### config.mk
export PLATFORM = ihp-sg13g2
export DESIGN_NAME = sr_cmd_gen
export DESIGN_NICKNAME = d
export VERILOG_FILES = /design/src/rtl/sr_cmd_gen_pkg.sv /design/src/rtl/sr_cmd_gen_btn_debounce.sv /design/src/rtl/sr_cmd_gen.sv
export SDC_FILE = /design/constraint.sdc
export NUM_CORES = 1
export LEC_CHECK = 0
export BUFFER_PORTS_ARGS = -buffer_cell sg13g2_buf_2
export CAP_MARGIN = 20
export CELL_PAD_IN_SITES_DETAIL_PLACEMENT = 1
export CELL_PAD_IN_SITES_GLOBAL_PLACEMENT = 2
export CORE_AREA = 18 18 81 84
export CTS_CLUSTER_SIZE = 5
export DETAILED_ROUTE_END_ITERATION = 10
export DIE_AREA = 0 0 99 102
export GPL_TIMING_DRIVEN = 0
export PLACE_DENSITY = 0.8
export SYNTH_ARGS = -nofsm -noshare
export SYNTH_HDL_FRONTEND = slang
export SYNTH_HIERARCHICAL = 1
export SYNTH_SLANG_ARGS = --single-unit
### constraint.sdc
create_clock -name clk -period 1.64 [get_ports clk]
set_input_delay 0.164 -clock clk [delete_from_list [all_inputs] [get_ports clk]]
set_output_delay 0.164 -clock clk [all_outputs]
set_load 0.01 [all_outputs]
### src/rtl/sr_cmd_gen_pkg.sv
// Shared definitions for the sr_ff command generator: FSM encoding,
// default timing values and a counter-width helper.
package sr_cmd_gen_pkg;

  localparam int DB_CYCLES_DEF    = 4;
  localparam int PULSE_CYCLES_DEF = 2;
  localparam int GAP_CYCLES_DEF   = 1;

  typedef enum logic [1:0] {
    IDLE      = 2'd0,
    SET_PULSE = 2'd1,
    RST_PULSE = 2'd2,
    GAP       = 2'd3
  } state_t;

  // Bits needed to hold 0..max_val, never fewer than one.
  function automatic int cnt_width(input int max_val);
    cnt_width = (max_val < 1) ? 1 : $clog2(max_val + 1);
  endfunction

endpackage

### src/rtl/sr_cmd_gen_btn_debounce.sv
// Per-button front end: 2-flop synchroniser, stable-count debounce and
// rising-edge detect on the debounced level.
module btn_debounce
  import sr_cmd_gen_pkg::*;
#(
  parameter int DB_CYCLES = DB_CYCLES_DEF
) (
  input  logic clk,
  input  logic rst_n,
  input  logic btn_in,
  output logic level,
  output logic rise
);

  localparam int CW = cnt_width(DB_CYCLES);
  localparam logic [CW-1:0] DB_LAST = CW'(DB_CYCLES - 1);

  logic          sync_q1;
  logic          sync;
  logic          level_d;
  logic [CW-1:0] cnt;

  // Any disagreement that does not persist for DB_CYCLES edges restarts the count.
  always_ff @(posedge clk or negedge rst_n) begin
    if (!rst_n) begin
      sync_q1 <= 1'b0;
      sync    <= 1'b0;
      level   <= 1'b0;
      level_d <= 1'b0;
      cnt     <= '0;
    end else begin
      sync_q1 <= btn_in;
      sync    <= sync_q1;
      level_d <= level;
      if (sync != level) begin
        if (cnt == DB_LAST) begin
          level <= sync;
          cnt   <= '0;
        end else begin
          cnt <= cnt + CW'(1);
        end
      end else begin
        cnt <= '0;
      end
    end
  end

  assign rise = level & ~level_d;

endmodule

### src/rtl/sr_cmd_gen.sv
// Turns two bouncy push-buttons into clean, mutually exclusive s/r pulses
// for sr_ff, queuing requests that arrive while a pulse is in progress.
module sr_cmd_gen
  import sr_cmd_gen_pkg::*;
#(
  parameter int DB_CYCLES    = DB_CYCLES_DEF,
  parameter int PULSE_CYCLES = PULSE_CYCLES_DEF,
  parameter int GAP_CYCLES   = GAP_CYCLES_DEF
) (
  input  logic clk,
  input  logic rst_n,
  input  logic set_btn,
  input  logic rst_btn,
  output logic s,
  output logic r,
  output logic busy,
  output logic conflict
);

  localparam int PMAX = (PULSE_CYCLES > GAP_CYCLES) ? PULSE_CYCLES : GAP_CYCLES;
  localparam int PW   = cnt_width(PMAX);
  localparam logic [PW-1:0] PULSE_LAST = PW'(PULSE_CYCLES - 1);
  localparam logic [PW-1:0] GAP_LAST   = PW'(GAP_CYCLES - 1);

  state_t        state;
  state_t        state_next;
  logic [PW-1:0] pcnt;
  logic [PW-1:0] pcnt_next;
  logic          pend_s;
  logic          pend_s_next;
  logic          pend_r;
  logic          pend_r_next;
  logic          conflict_next;
  logic          rise_s;
  logic          rise_r;
  logic          level_s;
  logic          level_r;
  logic          set_req;
  logic          rst_req;

  btn_debounce #(.DB_CYCLES(DB_CYCLES)) u_db_set (
    .clk    (clk),
    .rst_n  (rst_n),
    .btn_in (set_btn),
    .level  (level_s),
    .rise   (rise_s)
  );

  btn_debounce #(.DB_CYCLES(DB_CYCLES)) u_db_rst (
    .clk    (clk),
    .rst_n  (rst_n),
    .btn_in (rst_btn),
    .level  (level_r),
    .rise   (rise_r)
  );

  assign set_req = rise_s | pend_s;
  assign rst_req = rise_r | pend_r;

  // s/r are decoded from the next state so they are registered yet aligned with it.
  always_ff @(posedge clk or negedge rst_n) begin
    if (!rst_n) begin
      state    <= IDLE;
      pcnt     <= '0;
      pend_s   <= 1'b0;
      pend_r   <= 1'b0;
      s        <= 1'b0;
      r        <= 1'b0;
      conflict <= 1'b0;
    end else begin
      state    <= state_next;
      pcnt     <= pcnt_next;
      pend_s   <= pend_s_next;
      pend_r   <= pend_r_next;
      s        <= (state_next == SET_PULSE);
      r        <= (state_next == RST_PULSE);
      conflict <= conflict_next;
    end
  end

  always_comb begin
    state_next    = state;
    pcnt_next     = pcnt;
    pend_s_next   = pend_s;
    pend_r_next   = pend_r;
    conflict_next = 1'b0;
    case (state)
      IDLE: begin
        if (set_req && rst_req) begin
          pend_s_next   = 1'b0;
          pend_r_next   = 1'b0;
          conflict_next = 1'b1;
        end else if (set_req) begin
          state_next  = SET_PULSE;
          pend_s_next = 1'b0;
          pcnt_next   = '0;
        end else if (rst_req) begin
          state_next  = RST_PULSE;
          pend_r_next = 1'b0;
          pcnt_next   = '0;
        end
      end
      SET_PULSE, RST_PULSE: begin
        pend_s_next = pend_s | rise_s;
        pend_r_next = pend_r | rise_r;
        if (pcnt == PULSE_LAST) begin
          state_next = GAP;
          pcnt_next  = '0;
        end else begin
          pcnt_next = pcnt + PW'(1);
        end
      end
      GAP: begin
        pend_s_next = pend_s | rise_s;
        pend_r_next = pend_r | rise_r;
        if (pcnt == GAP_LAST) begin
          state_next = IDLE;
          pcnt_next  = '0;
        end else begin
          pcnt_next = pcnt + PW'(1);
        end
      end
      default: state_next = IDLE;
    endcase
  end

  always_comb begin
    busy = (state != IDLE);
  end

endmodule

==> flow_summary_export.csv <==
group,metric,value,unit
sta,finalCriticalPeriod,1.05,ns
routing,firstDrtPassIters,4,
grt,first_global_vias,648,
cells_and_area,stdcell_count,95,
yosys,syn_avg_cell_area,21.6,µm²
place,dp.final_hpwl,1.83,mm
cts,root_buffer,"buf_2",
critical_path,r2r_cells,5,
yosys,ys.flop_type,"dfrbpq_1",
cts,clock-sinks,23,
cts,cts_max_path_buffers,2,
hold_path,min_to,"u_db_set/sync_q1",
power_and_ir_drop,cellPowerDensity,934,nW/µm²
routing,ant_nets,0,
power_and_ir_drop,leakage,136,nW
cells_and_area,fill_cells,272,
critical_path,cp-start-kind,"register",
routing,wl,2.47,mm
cells_and_area,final_util,0.452,
sta,setup_viol,0,
floorplanning,die_x,99,µm
routing,drt_iter0_drc,44,
cts,ctsHoldBuffers,0,
yosys,netlist_area,1660,µm²
sta,finalHoldViolations,0,
floorplanning,num_rows,17,
grt,busiest_layer,"Metal2",
yosys,ys_ff_latch,23,
sta,setup_tns,0,ns
critical_path,rrSetupSlack,0.72,ns
cells_and_area,syn_to_final_growth,9.05,%
yosys,synth.largest_area_cell,"dfrbpq_1",
hold_path,hp-start,"set_btn",
critical_path,critPathArrivalTime,0.89,ns
status,outcome,"complete, no violations",
routing,drcViolationCount,0,
yosys,synth_nets,81,
sta,min_period_over_period,0.643,
sta,rsz0062_at_grt,"false",
yosys,synth.top_cell.area_share,0.677,
cts,cts_tree,"built",
yosys,synth.yosys.seq_area_share,0.677,
place,io_buffers,7,
routing,avgRoutedWirePerCell,26.0,µm
yosys,synthDistinctLibCells,20,
hold_path,hold_path.class,"input port to register",
grt,grt_max_degree,9,
sta,whs,0.0496,ns
sta,tightest_slew,0.227,ns
critical_path,crit_type,"register to output pin",
power_and_ir_drop,p_total,1.70,mW
grt,use_metal4,0,
cts,clk_pin_slew_worst_paths,0.07,ns
place,gp_congestion,0.453,
yosys,synth_common_cells,"23 x dfrbpq_1, 7 x nor2_1",
grt,metal2_usage,0.119,
critical_path,endpoint_kind,"output pin",
floorplanning,core-area,4010,µm²
sta,drv_slew,0,
yosys,synthTopCellsByArea,"dfrbpq_1 68%, xnor2_1 4.4%, nor2_1 3.1%",
grt,grt_pass1_wl,4.15,mm
power_and_ir_drop,vdd_ir_drop_max,0.00445,V
sta,slew_headroom,0.909,
grt,grt_use_total,0.0399,
critical_path,critPathMaxFanout,8,
yosys,synth_most_common_cell,"dfrbpq_1",
critical_path,r2r-end,"pcnt[1]",
grt,grt-ovfl-total,0,
floorplanning,ios,8,
yosys,synth_cells,77,
flow_run,max_cap_violations,0,
sta,drv_fanout,0,
sta,skew,0.00488,ns
cells_and_area,final_nets,100,
grt,grt_use_metal3,0.0483,
routing,viasPerCell,6.19,
cells_and_area,antennaDiodeCount,0,
cts,cts_resized,0,
cts,postCtsSetupRepairBufs,0,
hold_path,hold_depth,1,
cts,cts_buffers,5,
critical_path,r2r-start,"u_db_rst/level",
place,dp_cells,89,
cells_and_area,final_layout_size_suffix_gt1_frac,0.179,
cts,clkLatencyLatePin,0.19,ns
floorplanning,n_tap_cell,0,
cts,htreeDepth,2,
floorplanning,die_y,102,µm
critical_path,critPathRequiredTime,1.48,ns
grt,antenna_found_initial,0,
routing,num_vias,588,
floorplanning,die-area,10100,µm²
sta,fmax,949,MHz
floorplanning,initial_core_util,0.415,
yosys,yosysWarnings,5,
[registers in the layout, indices dropped and copies added, names as in the netlist]
signal,cells
u_db_set/sync_q1,1
u_db_set/sync,1
u_db_rst/cnt,3
s,1
u_db_rst/level_d,1
conflict,1
pend_r,1
pcnt,2
u_db_rst/level,1
state,2
pend_s,1
u_db_rst/sync,1
u_db_set/cnt,3
u_db_rst/sync_q1,1
u_db_set/level_d,1
r,1
u_db_set/level,1
[routing by layer]
| layer | part of all wire | wire (µm) | vias up |
|---|---|---|---|
| Metal3 | 0.35 | 853 | 2 |
| Metal1 | - | - | 317 |
| Metal2 | 0.65 | 1610 | 269 |
| Metal4 | 0.00081 | 2 | 0 |
| Metal5 | 0 | 0 | - |
[final cells by class]
class	count	area (µm²)	share of cell area
Inverter	5	27.2	0.0150
Buffer	1	14.5	0.00800
Sequential cell	23	1130	0.621
Clock inverter	1	5.44	0.00300
Timing Repair Buffer	12	99.8	0.0550
Multi-Input combinational cell	48	495	0.273
Clock buffer	5	45.4	0.0250
[placed cells by master, fill, tap and decap left out, drive strengths merged]
master	instances
a21o	1
a21oi	3
a221oi	1
and2	3
buf	18
dfrbpq	23
inv	6
mux2	2
nand2	1
nand2b	2
nand3	5
nand3b	2
nand4	1
nor2	11
nor2b	3
nor3	5
nor4	2
o21ai	1
xnor2	5
[worst max-delay path, cell delays in order, from the launching register on]
cell      delay (ns)
dfrbpq_1        0.18
buf_4           0.07
buf_1           0.14
nor2_2          0.15
inv_1           0.06
buf_2           0.09
[report_power, final]
group	internal [mW]	switching (mW)	total [mW]
clock network	0.0628	0.111	0.174
logic	0.190	0.214	0.404
registers	1.02	0.0994	1.12
total	1.27	0.425	1.70
[stage by stage]
step           setup slack [ns]  cell area [µm²]
2_1_floorplan             0.870             1660
3_3_place_gp              0.767             1730
3_5_place_dp              0.729             1760
4_1_cts                   0.563             1810
5_1_grt                   0.478             1810
6_report                  0.586             1810
[worst max path at each step]
stage,start,end,slack [ns],cells after the start
finish,state[0],busy,0.59,5
global route,state[0],busy,0.48,5
CTS,state[0],busy,0.56,5
detailed placement,u_db_rst/level,pcnt[0],0.73,5
global placement,u_db_rst/level,pcnt[1],0.77,5
floorplan,u_db_rst/level,pcnt[0],0.87,5
[cells by family (layout without fill, tap and decap cells)]
kind of cell,after synthesis,in the layout,synth area share
compound gates,6,6,0.0382
xor+xnor,5,5,0.0436
buf+inv,6,24,0.0251
flops,23,23,0.677
mux,2,2,0.0218
simple gates,35,35,0.194
Power figures use the tool's default switching activity.
